The PDK used here is ASAP7 with modified .lib files: the timing, capacitance and power values were changed, while the .lef, .gds and wire RC files are unchanged. All results below are for the modified .lib, and differ from what the original PDK gives.

[config.mk]
export PLATFORM = asap7
export DESIGN_NAME = cache_request_ctrl
export DESIGN_NICKNAME = d
export VERILOG_FILES = /design/src/rtl/cache_ctrl_pkg.sv /design/src/rtl/component_fifo.sv /design/src/rtl/cache_request_ctrl.sv
export SDC_FILE = /design/constraint.sdc
export NUM_CORES = 1
export LEC_CHECK = 0
export ABC_AREA = 0
export BUFFER_PORTS_ARGS = -buffer_cell BUFx4_ASAP7_75t_R
export CORE_MARGIN = 2
export CORE_UTILIZATION = 60
export CORNER = TC
export CTS_BUF_LIST = BUFx8_ASAP7_75t_R
export DETAILED_ROUTE_END_ITERATION = 10
export PLACE_DENSITY = 0.91
export SLEW_MARGIN = 0
export SYNTH_ARGS = -nofsm -noshare
export SYNTH_HDL_FRONTEND = slang
export SYNTH_SLANG_ARGS = --single-unit
export TC_NLDM_LIB_FILES = /design/modified/asap7sc7p5t_AO_RVT_TT_nldm_211120.lib /design/modified/asap7sc7p5t_INVBUF_RVT_TT_nldm_220122.lib /design/modified/asap7sc7p5t_OA_RVT_TT_nldm_211120.lib /design/modified/asap7sc7p5t_SIMPLE_RVT_TT_nldm_211120.lib /design/modified/asap7sc7p5t_SEQ_RVT_TT_nldm_220123.lib
[constraint.sdc]
# times in ps, capacitances in fF
create_clock -name clk -period 240 [get_ports clk]
set_input_delay 48 -clock clk [delete_from_list [all_inputs] [get_ports clk]]
set_output_delay 48 -clock clk [all_outputs]
set_load 5 [all_outputs]
[src/rtl/cache_ctrl_pkg.sv]
// Shared types for the cache request controller.
package cache_ctrl_pkg;

  localparam int ADDR_W = 8;
  localparam int DATA_W = 8;

  typedef enum logic [1:0] {
    IDLE  = 2'd0,
    ISSUE = 2'd1,
    GAP   = 2'd2
  } state_t;

  // One queued CPU request; the top packs the same fields in this order.
  typedef struct packed {
    logic              we;
    logic [ADDR_W-1:0] addr;
    logic [DATA_W-1:0] wdata;
  } req_t;

endpackage

[src/rtl/component_fifo.sv]
// Small synchronous FIFO with count-based full/empty and a head-of-queue view.
module component_fifo #(
  parameter int WIDTH = 8,
  parameter int DEPTH = 2
) (
  input  logic             clk,
  input  logic             rst,
  input  logic             push,
  input  logic             pop,
  input  logic [WIDTH-1:0] din,
  output logic [WIDTH-1:0] head,
  output logic             full,
  output logic             empty
);

  localparam int PW    = (DEPTH > 1) ? $clog2(DEPTH) : 1;
  localparam int CNT_W = $clog2(DEPTH + 1);

  logic [WIDTH-1:0] mem [DEPTH];
  logic [PW-1:0]    rd_ptr, wr_ptr;
  logic [CNT_W-1:0] count;
  logic             push_ok, pop_ok;

  function automatic logic [PW-1:0] ptr_inc(input logic [PW-1:0] p);
    return (p == PW'(DEPTH - 1)) ? '0 : p + 1'b1;
  endfunction

  assign full    = (count == CNT_W'(DEPTH));
  assign empty   = (count == '0);
  assign push_ok = push & ~full;
  assign pop_ok  = pop & ~empty;
  assign head    = mem[rd_ptr];

  // Storage carries no reset; only entries below count are ever read.
  always_ff @(posedge clk) begin
    if (push_ok) mem[wr_ptr] <= din;
  end

  // Pointer and occupancy bookkeeping.
  always_ff @(posedge clk or posedge rst) begin
    if (rst) begin
      rd_ptr <= '0;
      wr_ptr <= '0;
      count  <= '0;
    end else begin
      if (push_ok) wr_ptr <= ptr_inc(wr_ptr);
      if (pop_ok)  rd_ptr <= ptr_inc(rd_ptr);
      case ({push_ok, pop_ok})
        2'b10:   count <= count + 1'b1;
        2'b01:   count <= count - 1'b1;
        default: count <= count;
      endcase
    end
  end

endmodule

[src/rtl/cache_request_ctrl.sv]
// Initiator-side cache request controller: queues CPU requests, issues them one
// at a time as level-held re/we, retires on done or timeout, then idles a cycle.
module cache_request_ctrl
  import cache_ctrl_pkg::*;
#(
  parameter int ADDR_WIDTH     = 8,
  parameter int DATA_WIDTH     = 8,
  parameter int QUEUE_DEPTH    = 2,
  parameter int TIMEOUT_CYCLES = 16
) (
  input  logic                  clk,
  input  logic                  rst,
  input  logic                  req_valid,
  output logic                  req_ready,
  input  logic                  req_we,
  input  logic [ADDR_WIDTH-1:0] req_addr,
  input  logic [DATA_WIDTH-1:0] req_wdata,
  output logic                  resp_valid,
  output logic                  resp_we,
  output logic [DATA_WIDTH-1:0] resp_rdata,
  output logic                  resp_timeout,
  output logic                  re,
  output logic                  we,
  output logic [ADDR_WIDTH-1:0] addr,
  output logic [DATA_WIDTH-1:0] wdata,
  input  logic [DATA_WIDTH-1:0] rdata,
  input  logic                  done
);

  localparam int REQ_W = 1 + ADDR_WIDTH + DATA_WIDTH;
  localparam int CW    = $clog2(TIMEOUT_CYCLES);
  localparam logic [CW-1:0] TO_LAST = CW'(TIMEOUT_CYCLES - 1);

  state_t            state, state_n;
  logic [CW-1:0]     cnt;
  logic              cur_we;
  logic              load, pop, retire_to;
  logic              q_full, q_empty, push;
  logic [REQ_W-1:0]  q_head;
  logic              head_we;
  logic [ADDR_WIDTH-1:0] head_addr;
  logic [DATA_WIDTH-1:0] head_wdata;

  // No bypass: a full queue refuses even on the cycle it pops.
  assign req_ready = ~q_full;
  assign push      = req_valid & req_ready;

  component_fifo #(
    .WIDTH (REQ_W),
    .DEPTH (QUEUE_DEPTH)
  ) u_req_q (
    .clk   (clk),
    .rst   (rst),
    .push  (push),
    .pop   (pop),
    .din   ({req_we, req_addr, req_wdata}),
    .head  (q_head),
    .full  (q_full),
    .empty (q_empty)
  );

  assign {head_we, head_addr, head_wdata} = q_head;

  // Enables decode straight from state so an async reset drops them at once.
  assign re = (state == ISSUE) & ~cur_we;
  assign we = (state == ISSUE) &  cur_we;

  // Next-state and retire decisions; done takes priority over the timeout.
  always_comb begin
    state_n   = state;
    load      = 1'b0;
    pop       = 1'b0;
    retire_to = 1'b0;
    case (state)
      IDLE: begin
        if (!q_empty) begin
          state_n = ISSUE;
          load    = 1'b1;
        end
      end
      ISSUE: begin
        if (done) begin
          pop     = 1'b1;
          state_n = GAP;
        end else if (cnt == TO_LAST) begin
          pop       = 1'b1;
          retire_to = 1'b1;
          state_n   = GAP;
        end
      end
      GAP:     state_n = IDLE;
      default: state_n = IDLE;
    endcase
  end

  // State register.
  always_ff @(posedge clk or posedge rst) begin
    if (rst) state <= IDLE;
    else     state <= state_n;
  end

  // Timeout counter: cleared on issue, counts ISSUE cycles, stops on retire.
  always_ff @(posedge clk or posedge rst) begin
    if (rst)                        cnt <= '0;
    else if (load)                  cnt <= '0;
    else if (state == ISSUE && !pop) cnt <= cnt + 1'b1;
  end

  // Cache-side request registers; held between operations.
  always_ff @(posedge clk or posedge rst) begin
    if (rst) begin
      addr   <= '0;
      wdata  <= '0;
      cur_we <= 1'b0;
    end else if (load) begin
      addr   <= head_addr;
      wdata  <= head_wdata;
      cur_we <= head_we;
    end
  end

  // Response registers: one-cycle pulse on the edge that retires a request.
  always_ff @(posedge clk or posedge rst) begin
    if (rst) begin
      resp_valid   <= 1'b0;
      resp_we      <= 1'b0;
      resp_rdata   <= '0;
      resp_timeout <= 1'b0;
    end else begin
      resp_valid <= pop;
      if (pop) begin
        resp_we      <= cur_we;
        resp_timeout <= retire_to;
        resp_rdata   <= (done && !cur_we) ? rdata : '0;
      end
    end
  end

endmodule

[asap7_excerpts/config.mk]
# From asap7/config.mk (excerpt)
# The design's config.mk overrides what is set with ?=.
export DONT_USE_CELLS          = *x1p*_ASAP7* *xp*_ASAP7*
export DONT_USE_CELLS          += SDF* ICG*
export PLACE_DENSITY ?= 0.60
export MIN_ROUTING_LAYER       ?= M2
export MIN_CLK_ROUTING_LAYER   ?= M4
export MAX_ROUTING_LAYER       ?= M7
[asap7_excerpts/tech.lef]
# From asap7/lef/asap7_tech_1x_201209.lef (excerpt)
LAYER M1
  TYPE ROUTING ;
  DIRECTION VERTICAL ;
  PITCH 0.036 ;
  WIDTH 0.018 ;
END M1
LAYER M2
  TYPE ROUTING ;
  DIRECTION HORIZONTAL ;
  WIDTH 0.018 ;
  PITCH 0.045 0.036 ;
END M2
LAYER M3
  TYPE ROUTING ;
  DIRECTION VERTICAL ;
  PITCH 0.036 ;
  WIDTH 0.018 ;
END M3
LAYER M4
  TYPE ROUTING ;
  DIRECTION HORIZONTAL ;
  PITCH 0.048 ;
  WIDTH 0.024 ;
END M4
LAYER M5
  TYPE ROUTING ;
  DIRECTION VERTICAL ;
  PITCH 0.048 ;
  WIDTH 0.024 ;
END M5
LAYER M6
  TYPE ROUTING ;
  DIRECTION HORIZONTAL ;
  PITCH 0.064 ;
  WIDTH 0.032 ;
END M6
LAYER M7
  TYPE ROUTING ;
  DIRECTION VERTICAL ;
  PITCH 0.064 ;
  WIDTH 0.032 ;
  TYPE ROUTING ;
  DIRECTION VERTICAL ;
END M7
# From asap7/lef/asap7sc7p5t_28_R_1x_220121a.lef (excerpt)
SITE asap7sc7p5t
  CLASS CORE ;
  SIZE 0.054 BY 0.270 ;
END asap7sc7p5t
[asap7_excerpts/setRC.tcl]
# From asap7/setRC.tcl (excerpt)
# kohm/um and fF/um, for estimates until the routed wires are extracted.
set_layer_rc -layer M2 -resistance 4.62311E-02 -capacitance 1.84542E-01
set_layer_rc -layer M3 -resistance 3.63251E-02 -capacitance 1.53955E-01
set_layer_rc -layer M4 -resistance 2.03083E-02 -capacitance 1.89434E-01
set_layer_rc -layer M5 -resistance 1.93005E-02 -capacitance 1.71593E-01
set_layer_rc -layer M6 -resistance 1.18619E-02 -capacitance 1.76146E-01
set_layer_rc -layer M7 -resistance 1.25311E-02 -capacitance 1.47030E-01
set_wire_rc -signal -resistance 3.23151E-02 -capacitance 1.73323E-01
set_wire_rc -clock -resistance 5.13971E-02 -capacitance 1.44549E-01
[asap7_excerpts/modified/cells.lib]
/* modified .lib (not the original values) */
/* An excerpt, not the whole library; the values are the modified ones that the flow read. Cells:
   for some kinds of gate, the type with the most instances after synthesis. It also covers part of
   the worst setup path after layout. Delay tables are given for some arcs of that path, cut to the
   rows and columns near its slews and loads. Of an arc's conditions, only those that set its delay
   on the path are kept. The other tables are samples, cut to their first index points. Units and
   nominal conditions, the same in each file, are given once. Everything else is left out. */
/* /design/modified/asap7sc7p5t_AO_RVT_TT_nldm_211120.lib (modified) */
library (asap7sc7p5t_AO_RVT_TT_nldm_211120) {
  delay_model : table_lookup;
  capacitive_load_unit (1,ff);
  leakage_power_unit : "1pW";
  time_unit : "1ps";
  voltage_unit : "1V";
  nom_voltage : 0.7;
  lu_table_template (delay_template_7x7_x1) {
    variable_1 : input_net_transition;
    variable_2 : total_output_net_capacitance;
  }
  power_lut_template (power_template_7x7_x1) {
    variable_1 : input_transition_time;
    variable_2 : total_output_net_capacitance;
  }
  cell (AO21x1_ASAP7_75t_R) {
    area : 0.08748;
    leakage_power () {
      value : 99.4931;
    }
    pin (Y) {
      direction : output;
      function : "(A1 * A2) + (B)";
      timing () {
        related_pin : "B";
        timing_sense : positive_unate;
        timing_type : combinational;
        when : "(!A1 * A2)";
        cell_fall (delay_template_7x7_x1) {
          index_1 ("20, 40");
          index_2 ("0.72, 1.44");
          values ( \
            "16.4937, 18.5246", \
            "19.3909, 21.4903" \
          );
        }
      }
      internal_power () {
        related_pin : "B";
        when : "(!A1 * !A2)";
        rise_power (power_template_7x7_x1) {
          index_1 ("5, 10");
          index_2 ("0.72, 1.44, 2.88");
          values ( \
            "0.0879326, 0.0914596, 0.0943472", \
            "0.0843134, 0.0876412, 0.0906349" \
          );
        }
      }
    }
    pin (A1) {
      direction : input;
      capacitance : 0.517103;
    }
    pin (A2) {
      direction : input;
      capacitance : 0.530119;
    }
    pin (B) {
      direction : input;
      capacitance : 0.530785;
    }
  }
}
/* /design/modified/asap7sc7p5t_INVBUF_RVT_TT_nldm_220122.lib (modified) */
library (asap7sc7p5t_INVBUF_RVT_TT_nldm_211120) {
  lu_table_template (delay_template_7x7_x1) {
    variable_1 : input_net_transition;
    variable_2 : total_output_net_capacitance;
  }
  cell (BUFx2_ASAP7_75t_R) {
    area : 0.0729;
    leakage_power () {
      value : 109.141;
    }
    pin (Y) {
      direction : output;
      function : "A";
      timing () {
        related_pin : "A";
        timing_sense : positive_unate;
        timing_type : combinational;
        cell_rise (delay_template_7x7_x1) {
          index_1 ("5, 10, 20");
          index_2 ("1.44, 2.88, 5.76");
          values ( \
            "10.2835, 12.2968, 15.9249", \
            "11.3629, 13.334, 17.0285", \
            "13.3246, 15.309, 18.9211" \
          );
        }
      }
    }
    pin (A) {
      direction : input;
      capacitance : 0.475508;
    }
  }
  cell (INVx1_ASAP7_75t_R) {
    area : 0.04374;
    leakage_power () {
      value : 45.0197;
    }
    pin (Y) {
      direction : output;
      function : "!A";
      timing () {
        related_pin : "A";
        timing_sense : negative_unate;
        timing_type : combinational;
        cell_rise (delay_template_7x7_x1) {
          index_1 ("20, 40");
          index_2 ("0.72, 1.44, 2.88, 5.76");
          values ( \
            "7.41965, 9.7719, 13.5453, 20.7728", \
            "10.0415, 13.2471, 18.0711, 25.5756" \
          );
        }
      }
    }
    pin (A) {
      direction : input;
      capacitance : 0.495942;
    }
  }
}
/* /design/modified/asap7sc7p5t_OA_RVT_TT_nldm_211120.lib (modified) */
library (asap7sc7p5t_OA_RVT_TT_nldm_211120) {
  lu_table_template (delay_template_7x7_x1) {
    variable_1 : input_net_transition;
    variable_2 : total_output_net_capacitance;
  }
  cell (OA211x2_ASAP7_75t_R) {
    area : 0.11664;
    pin (Y) {
      direction : output;
      function : "(A1 * B * C) + (A2 * B * C)";
      timing () {
        related_pin : "A1";
        timing_sense : positive_unate;
        timing_type : combinational;
        cell_rise (delay_template_7x7_x1) {
          index_1 ("10, 20");
          index_2 ("23.04, 46.08");
          values ( \
            "56.8895, 92.0373", \
            "59.2434, 94.3905" \
          );
        }
      }
    }
    pin (A1) {
      direction : input;
      capacitance : 0.512497;
    }
    pin (A2) {
      direction : input;
      capacitance : 0.542753;
    }
    pin (B) {
      direction : input;
      capacitance : 0.413503;
    }
    pin (C) {
      direction : input;
      capacitance : 0.424677;
    }
  }
  cell (OA21x2_ASAP7_75t_R) {
    area : 0.10206;
    leakage_power () {
      value : 268.511;
    }
    pin (Y) {
      direction : output;
      function : "(A1 * B) + (A2 * B)";
    }
    pin (A1) {
      direction : input;
      capacitance : 0.582418;
    }
    pin (A2) {
      direction : input;
      capacitance : 0.614136;
    }
    pin (B) {
      direction : input;
      capacitance : 0.601287;
    }
  }
}
/* /design/modified/asap7sc7p5t_SIMPLE_RVT_TT_nldm_211120.lib (modified) */
library (asap7sc7p5t_SIMPLE_RVT_TT_nldm_211120) {
  lu_table_template (delay_template_7x7_x1) {
    variable_1 : input_net_transition;
    variable_2 : total_output_net_capacitance;
  }
  power_lut_template (power_template_7x7_x1) {
    variable_1 : input_transition_time;
    variable_2 : total_output_net_capacitance;
  }
  cell (AND2x2_ASAP7_75t_R) {
    area : 0.08748;
    leakage_power () {
      value : 235.164;
    }
    pin (Y) {
      direction : output;
      function : "(A * B)";
      timing () {
        related_pin : "A";
        timing_sense : positive_unate;
        timing_type : combinational;
        cell_rise (delay_template_7x7_x1) {
          index_1 ("5, 10");
          index_2 ("1.44, 2.88");
          values ( \
            "11.1843, 13.2467", \
            "11.8815, 13.9376" \
          );
        }
      }
    }
    pin (A) {
      direction : input;
      capacitance : 0.401161;
    }
    pin (B) {
      direction : input;
      capacitance : 0.436847;
    }
  }
  cell (NAND2x1_ASAP7_75t_R) {
    area : 0.08748;
    leakage_power () {
      value : 155.1;
    }
    pin (Y) {
      direction : output;
      function : "(!A) + (!B)";
      timing () {
        related_pin : "A";
        timing_sense : negative_unate;
        timing_type : combinational;
        cell_rise (delay_template_7x7_x1) {
          index_1 ("5, 10");
          index_2 ("0.72, 1.44, 2.88");
          values ( \
            "9.6507, 12.4074, 17.7842", \
            "11.246, 14.0932, 19.4521" \
          );
        }
      }
    }
    pin (A) {
      direction : input;
      capacitance : 0.782245;
    }
    pin (B) {
      direction : input;
      capacitance : 0.782361;
    }
  }
  cell (NOR2x1_ASAP7_75t_R) {
    area : 0.08748;
    leakage_power () {
      value : 73.0359;
    }
    pin (Y) {
      direction : output;
      function : "(!A * !B)";
      timing () {
        related_pin : "B";
        timing_sense : negative_unate;
        timing_type : combinational;
        cell_fall (delay_template_7x7_x1) {
          index_1 ("80, 160, 320");
          index_2 ("0.72, 1.44, 2.88");
          values ( \
            "16.3526, 21.028, 28.4346", \
            "21.8499, 28.2296, 38.3063", \
            "29.4562, 38.1383, 51.5851" \
          );
        }
      }
      internal_power () {
        related_pin : "B";
        rise_power (power_template_7x7_x1) {
          index_1 ("5, 10");
          index_2 ("0.72, 1.44");
          values ( \
            "0.28282, 0.288363", \
            "0.273854, 0.282383" \
          );
        }
      }
    }
    pin (A) {
      direction : input;
      capacitance : 0.951292;
    }
    pin (B) {
      direction : input;
      capacitance : 0.966321;
    }
  }
  cell (OR5x1_ASAP7_75t_R) {
    area : 0.11664;
    leakage_power () {
      value : 125.988;
    }
    pin (Y) {
      direction : output;
      function : "(A) + (B) + (C) + (D) + (E)";
      timing () {
        related_pin : "A";
        timing_sense : positive_unate;
        timing_type : combinational;
        cell_rise (delay_template_7x7_x1) {
          index_1 ("5, 10");
          index_2 ("0.72, 1.44");
          values ( \
            "10.5864, 12.6579", \
            "11.6947, 13.7498" \
          );
        }
      }
    }
    pin (A) {
      direction : input;
      capacitance : 0.547661;
    }
    pin (B) {
      direction : input;
      capacitance : 0.497847;
    }
    pin (C) {
      direction : input;
      capacitance : 0.496086;
    }
    pin (D) {
      direction : input;
      capacitance : 0.496754;
    }
    pin (E) {
      direction : input;
      capacitance : 0.536301;
    }
  }
  cell (TIEHIx1_ASAP7_75t_R) {
    area : 0.04374;
    leakage_power () {
      value : 1.53446;
    }
    pin (H) {
      direction : output;
      function : "1";
    }
  }
  cell (XNOR2x2_ASAP7_75t_R) {
    area : 0.16038;
    leakage_power () {
      value : 186.864;
    }
    pin (Y) {
      direction : output;
      function : "(A * B) + (!A * !B)";
      timing () {
        related_pin : "A";
        timing_sense : positive_unate;
        timing_type : combinational;
        when : "B";
        cell_rise (delay_template_7x7_x1) {
          index_1 ("5, 10, 20");
          index_2 ("1.44, 2.88, 5.76");
          values ( \
            "17.205, 20.1086, 25.0949", \
            "18.1121, 21.0153, 26.0027", \
            "19.8784, 22.772, 27.7408" \
          );
        }
      }
    }
    pin (A) {
      direction : input;
      capacitance : 0.81703;
    }
    pin (B) {
      direction : input;
      capacitance : 0.789892;
    }
  }
}
/* /design/modified/asap7sc7p5t_SEQ_RVT_TT_nldm_220123.lib (modified) */
library (asap7sc7p5t_SEQ_RVT_TT_nldm_220123) {
  lu_table_template (delay_template_7x7) {
    variable_1 : input_net_transition;
    variable_2 : total_output_net_capacitance;
  }
  power_lut_template (passive_power_template_7x1) {
    variable_1 : input_transition_time;
  }
  cell (DFFASRHQNx1_ASAP7_75t_R) {
    area : 0.37908;
    leakage_power () {
      value : 314.525;
    }
    pin (QN) {
      direction : output;
      function : "IQN";
      timing () {
        related_pin : "CLK";
        timing_sense : non_unate;
        timing_type : rising_edge;
        cell_fall (delay_template_7x7) {
          index_1 ("5, 10, 20");
          index_2 ("2.88, 5.76");
          values ( \
            "44.3626, 53.2259", \
            "45.504, 54.3672", \
            "47.7221, 56.5869" \
          );
        }
      }
    }
    pin (CLK) {
      direction : input;
      capacitance : 0.388835;
      internal_power () {
        when : "(!D * !RESETN * !SETN * !QN)";
        rise_power (passive_power_template_7x1) {
          index_1 ("5, 10");
          values ( \
            "0.234972, 0.232415" \
          );
        }
      }
    }
    pin (D) {
      direction : input;
      capacitance : 0.47181;
    }
    pin (RESETN) {
      direction : input;
      capacitance : 0.621424;
    }
    pin (SETN) {
      direction : input;
      capacitance : 0.906738;
    }
    ff (IQN,IQNN) {
      clear : "!SETN";
      clocked_on : "CLK";
      next_state : "!D";
      preset : "!RESETN";
    }
  }
}
Results with the modified .lib:
=== The excerpt's cells in the synthesized netlist ===
{| class="wikitable"
|+ Instances and area
! cell !! number !! area of all instances (µm²)
|-
| AO21x1 || 56 || 4.899
|-
| INVx1 || 42 || 1.837
|-
| DFFASRHQNx1 || 38 || 14.405
|-
| NOR2x1 || 34 || 2.974
|-
| NAND2x1 || 24 || 2.100
|-
| OA21x2 || 19 || 1.939
|-
| AND2x2 || 18 || 1.575
|-
| BUFx2 || 10 || 0.729
|-
| XNOR2x2 || 2 || 0.321
|-
| OA211x2 || 2 || 0.233
|-
| OR5x1 || 2 || 0.233
|-
| TIEHIx1 || 1 || 0.044
|-
| other types (20) || 79 || 14.872
|-
| all cells || 327 || 46.160
|}

=== Cell delays on the worst setup path of the routed design ===
Extracted parasitics: loads include the wires, and delays are computed at the effective capacitance, not at the whole load.

* Path kind: register to register
* Launch clock arrival: 29.3 ps

{| class="wikitable"
|+ Arcs
! cell !! pins !! edges !! input wire delay (ps) !! input transition (ps) !! load capacitance (fF) !! cell delay (ps)
|-
| DFFASRHQNx1 || CLK->QN || rise->fall || 0.0 || 8.7 || 5.05 || 51.6
|-
| INVx1 || A->Y || fall->rise || 0.5 || 36.4 || 2.57 || 16.1
|-
| OA211x2 || A1->Y || rise->rise || 0.1 || 20.0 || 29.22 || 60.6
|-
| NOR2x1 || B->Y || rise->fall || 15.1 || 121.7 || 0.98 || 21.2
|-
| AO21x1 || B->Y || fall->fall || 0.1 || 23.4 || 0.56 || 16.5
|}

* Data arrival time: 211.2 ps
* Required time: 266.2 ps
* Slack: 55.0 ps

Results with the modified .lib:
==> results.sh <==
export IMPL_run_status="completed"
export IMPL_die_area_um2=163.1
export IMPL_cts_tree="done"
export IMPL_synthesis_instances=327
export IMPL_clock_skew_final_ps=1.893
export IMPL_setup_worst_path_end_class="register"
export IMPL_crit_path_buf_inv_count=1
export IMPL_final_layout_size_suffix_gt1_frac=0.3017
export IMPL_adder_cell_fraction_of_synth_area=0
export IMPL_fp_row_count=31
export IMPL_drc_violations=0
export IMPL_num_nets_final=445
export IMPL_drv_max_cap_violation_count=0
export IMPL_groute_usage_overall=0.06239
export IMPL_timing_setup_tns_ps=0
export IMPL_sort_of_element_at_the_start_of_the_critical_path="register"
export IMPL_place_port_buffers=58
export IMPL_critical_path_max_stage_delay_ps=61
export IMPL_wirelength_um=818
export IMPL_globalRoutem3Util=0.1131
export IMPL_ys_ff_latch=72
export IMPL_clkLatencyLatePin_ps=30
export IMPL_finalCritPeriodShare=0.7707
export IMPL_htreeDepth=3
export IMPL_drt_vias_per_instance=6.306
export IMPL_holdCritPathClass="in -> reg"
export IMPL_final_setup_viol_count=0
export IMPL_largest_family_of_logic_cells_by_synthesized_area="compound AO/OA/AOI/OAI gates"
export IMPL_antenna_cells_inserted=0
export IMPL_chipWidth_um=12.77
export IMPL_cts_post_setup_buffers_inserted=0
export IMPL_first_pass_grt_wire_length_mm=1.343
export IMPL_clock_input_transition_at_the_sequential_cells_of_the_worst_setup_and_hold_paths_ps=9
export IMPL_period_minus_slack_ps=185.0
export IMPL_worst_ir_drop_vdd_v=0.008066
export IMPL_post_synth_num_cell_types=32
export IMPL_cts_root_buffer="BUFx8_ASAP7_75t_R"
export IMPL_syn_area_um2=46.16
export IMPL_max_slew_worst_pin_slew_ps=122.0
export IMPL_syn_mean_instance_area_um2=0.1412
export IMPL_avgRoutedWirePerCell_um=1.694
export IMPL_leakage_nw=43.06
export IMPL_max_slew_margin=0.6189
export IMPL_seq_area_frac_synth=0.5268
export IMPL_placeableCoreArea_um2=72.77
export IMPL_post_cts_resized=0
export IMPL_drt_iter0_markers=104
export IMPL_finish_instance_area_um2=56.13
export IMPL_dpl_instance_area_um2=54.05
export IMPL_die_height_um=12.77
export IMPL_cpLargestDelayFamily="compound AO/OA/AOI/OAI gates"
export IMPL_wl_m4_um=81
export IMPL_timing_final_hold_violations=0
export IMPL_route_antenna_remaining_nets=0
export IMPL_tritoncts_num_buffers=9
export IMPL_grtUsagem4=0.02632
export IMPL_fmaxAchievable_ghz=5.406
export IMPL_worst_path_max_fanout=33
export IMPL_layout_area_seq_um2=24.32
export IMPL_use_m2=0.1445
export IMPL_share_of_the_synthesized_area_in_compound_gates_ao_oa_aoi_oai=0.1914
export IMPL_dominantRegCellSynth="DFFASRHQNx1_ASAP7_75t_R"
export IMPL_grt_busiest_layer="M2"
export IMPL_multi_input_comb_area_um2=18.04
export IMPL_final_core_util=0.7714
export IMPL_grt_start_max_net_pins=39
export IMPL_unrepaired_setup_endpoints_after_global_routing="false"
export IMPL_areaGrowthSynthToFinish_pct=21.61
export IMPL_powerDensity_mw_per_mm2=31630
export IMPL_worst_endpoint_arrival_ps=211
export IMPL_vias=3046
export IMPL_ctsLongestPathBuffers=2
export IMPL_top_level_ports=59
export IMPL_m3_layer_wire_length_in_the_routed_design_um=366
export IMPL_critical_path_required_ps=266
export IMPL_overflow=0
export IMPL_synthXorXnorAreaFrac=0.01074
export IMPL_dp_hpwl_um=593.6
export IMPL_critical_path_cell_chain="INVx1, OA211x2, NOR2x1, AO21x1"
export IMPL_wl_m2_um=333
export IMPL_grt_pass1_vias=2785
export IMPL_share_of_synthesized_registers_carrying_an_async_set_or_reset=0.5278
export IMPL_crit_type="reg -> reg"
export IMPL_critical_path_slowest_cell="OA211x2_ASAP7_75t_R"
export IMPL_pre_antenna_drt_iters=2
export IMPL_initial_core_util=0.6343
export IMPL_holdBufCountCts=0
export IMPL_synthesis_yosys_warnings=1
export IMPL_drv_slew=0
export IMPL_gp_routability_congestion=0.5555
export IMPL_tritoncts_num_sinks=72
export IMPL_post_synth_and_or_nand_nor_area_fraction=0.1886
export IMPL_fill_cell_total_of_the_finished_layout=333
worst paths after layout:
path	slack [ps]	to	depth (start not counted)	startpoint
hold reg to reg	37	resp_timeout$_DFFE_PP0P_	1	resp_timeout$_DFFE_PP0P_
hold / removal	32	resp_timeout$_DFFE_PP0P_	2	done
min in group asynchronous	44	addr[3]$_DFFE_PP0P_	3	rst
max in group asynchronous	176	resp_valid$_DFF_PP0_	3	rst
setup reg to reg	55	u_req_q.mem[1][9]$_DFFE_PP_	4	u_req_q.count[0]$_DFFE_PP0P_
setup / recovery	55	u_req_q.mem[1][9]$_DFFE_PP_	4	u_req_q.count[0]$_DFFE_PP0P_
flip-flops by register name, summed over array words and instances (netlist names):
signal          cells
state               2
resp_valid          1
wdata               8
resp_timeout        1
u_req_q.rd_ptr      1
resp_we             1
u_req_q.wr_ptr      1
u_req_q.mem        34
cur_we              1
u_req_q.count       2
addr                8
cnt                 4
resp_rdata          8
placed cells by master, fill, tap and decap left out:
master	instances
AO221x2_ASAP7_75t_R	1
TIEHIx1_ASAP7_75t_R	38
INVx4_ASAP7_75t_R	2
AND5x1_ASAP7_75t_R	1
XNOR2x2_ASAP7_75t_R	2
AND2x2_ASAP7_75t_R	18
OR2x2_ASAP7_75t_R	1
BUFx3_ASAP7_75t_R	3
OAI21x1_ASAP7_75t_R	2
NOR2x1_ASAP7_75t_R	34
NAND2x1_ASAP7_75t_R	24
AND4x1_ASAP7_75t_R	8
OR4x1_ASAP7_75t_R	1
OR5x1_ASAP7_75t_R	2
XNOR2x1_ASAP7_75t_R	1
AND3x1_ASAP7_75t_R	6
AO21x2_ASAP7_75t_R	4
INVx2_ASAP7_75t_R	3
OR3x1_ASAP7_75t_R	2
AO32x1_ASAP7_75t_R	1
BUFx8_ASAP7_75t_R	9
BUFx4_ASAP7_75t_R	58
DFFHQNx1_ASAP7_75t_R	34
INVx3_ASAP7_75t_R	3
AOI211x1_ASAP7_75t_R	2
OA21x2_ASAP7_75t_R	19
AOI21x1_ASAP7_75t_R	1
AO211x2_ASAP7_75t_R	1
AOI22x1_ASAP7_75t_R	1
DFFASRHQNx1_ASAP7_75t_R	38
OA211x2_ASAP7_75t_R	2
INVx1_ASAP7_75t_R	42
AO21x1_ASAP7_75t_R	56
BUFx6f_ASAP7_75t_R	1
synthesized netlist by cell type (2+ instances only):
cell type / count / area [um2]
OA211x2_ASAP7_75t_R: 2 / 0.2333
NOR2x1_ASAP7_75t_R: 34 / 2.974
AOI211x1_ASAP7_75t_R: 2 / 0.3499
AND2x2_ASAP7_75t_R: 18 / 1.575
DFFHQNx1_ASAP7_75t_R: 34 / 9.914
BUFx2_ASAP7_75t_R: 10 / 0.7290
OA21x2_ASAP7_75t_R: 19 / 1.939
AND4x1_ASAP7_75t_R: 8 / 0.8165
DFFASRHQNx1_ASAP7_75t_R: 38 / 14.41
OR5x1_ASAP7_75t_R: 2 / 0.2333
XNOR2x2_ASAP7_75t_R: 2 / 0.3208
BUFx3_ASAP7_75t_R: 7 / 0.6124
AO21x2_ASAP7_75t_R: 4 / 0.4082
AO21x1_ASAP7_75t_R: 56 / 4.899
NAND2x1_ASAP7_75t_R: 24 / 2.100
INVx1_ASAP7_75t_R: 42 / 1.837
OR3x1_ASAP7_75t_R: 2 / 0.1750
AND3x1_ASAP7_75t_R: 6 / 0.5249
BUFx4f_ASAP7_75t_R: 2 / 0.2333
OAI21x1_ASAP7_75t_R: 2 / 0.2333
BUFx6f_ASAP7_75t_R: 2 / 0.2916
metrics by stage:
| stage | hold WS (ps) | setup slack [ps] | power [mW] | std cells |
|---|---|---|---|---|
| final | 32.13 | 55.03 | 1.775 | 483 |
| after global routing | 31.50 | 53.19 | 1.844 | 483 |
| after CTS | 31.98 | 60.96 | 1.784 | 483 |
| after detailed placement | 36.85 | 65.16 | 1.538 | 467 |
| after global placement | 36.94 | 68.01 | 1.519 | 467 |
| after floorplan | 35.53 | 97.97 | 1.398 | 364 |
area by class of cell:
cell class,instances,area share
multi-input cells,190,0.3213
clock inverters,7,0.009091
repair buffers,62,0.1127
well taps,62,0.03221
inverters,43,0.03377
flip-flops and latches,72,0.4332
tie cells,38,0.02961
clock buffers,9,0.02805
cells by family (layout without fill, tap and decap cells):
logic type,after synthesis,in the layout
and+or+nand+nor,97,97
AOI/OAI and AO/OA,90,90
DFF,72,72
buffers and inverters,64,121
xor gates and xnor gates,3,3
other,1,38
layer usage:
metal	vias up	share of wire
M6	0	0
M3	169	0.45
M7	-	0
M2	1643	0.41
M5	0	0.044
M1	1192	-
M4	42	0.099
report_power, final:
part	switching [mW]	internal (mW)	total, mW
Combinational	0.437	0.456	0.893
Sequential	0.0925	0.545	0.638
Clock	0.114	0.131	0.245
Note: power is estimated with default switching activity, not from simulation.
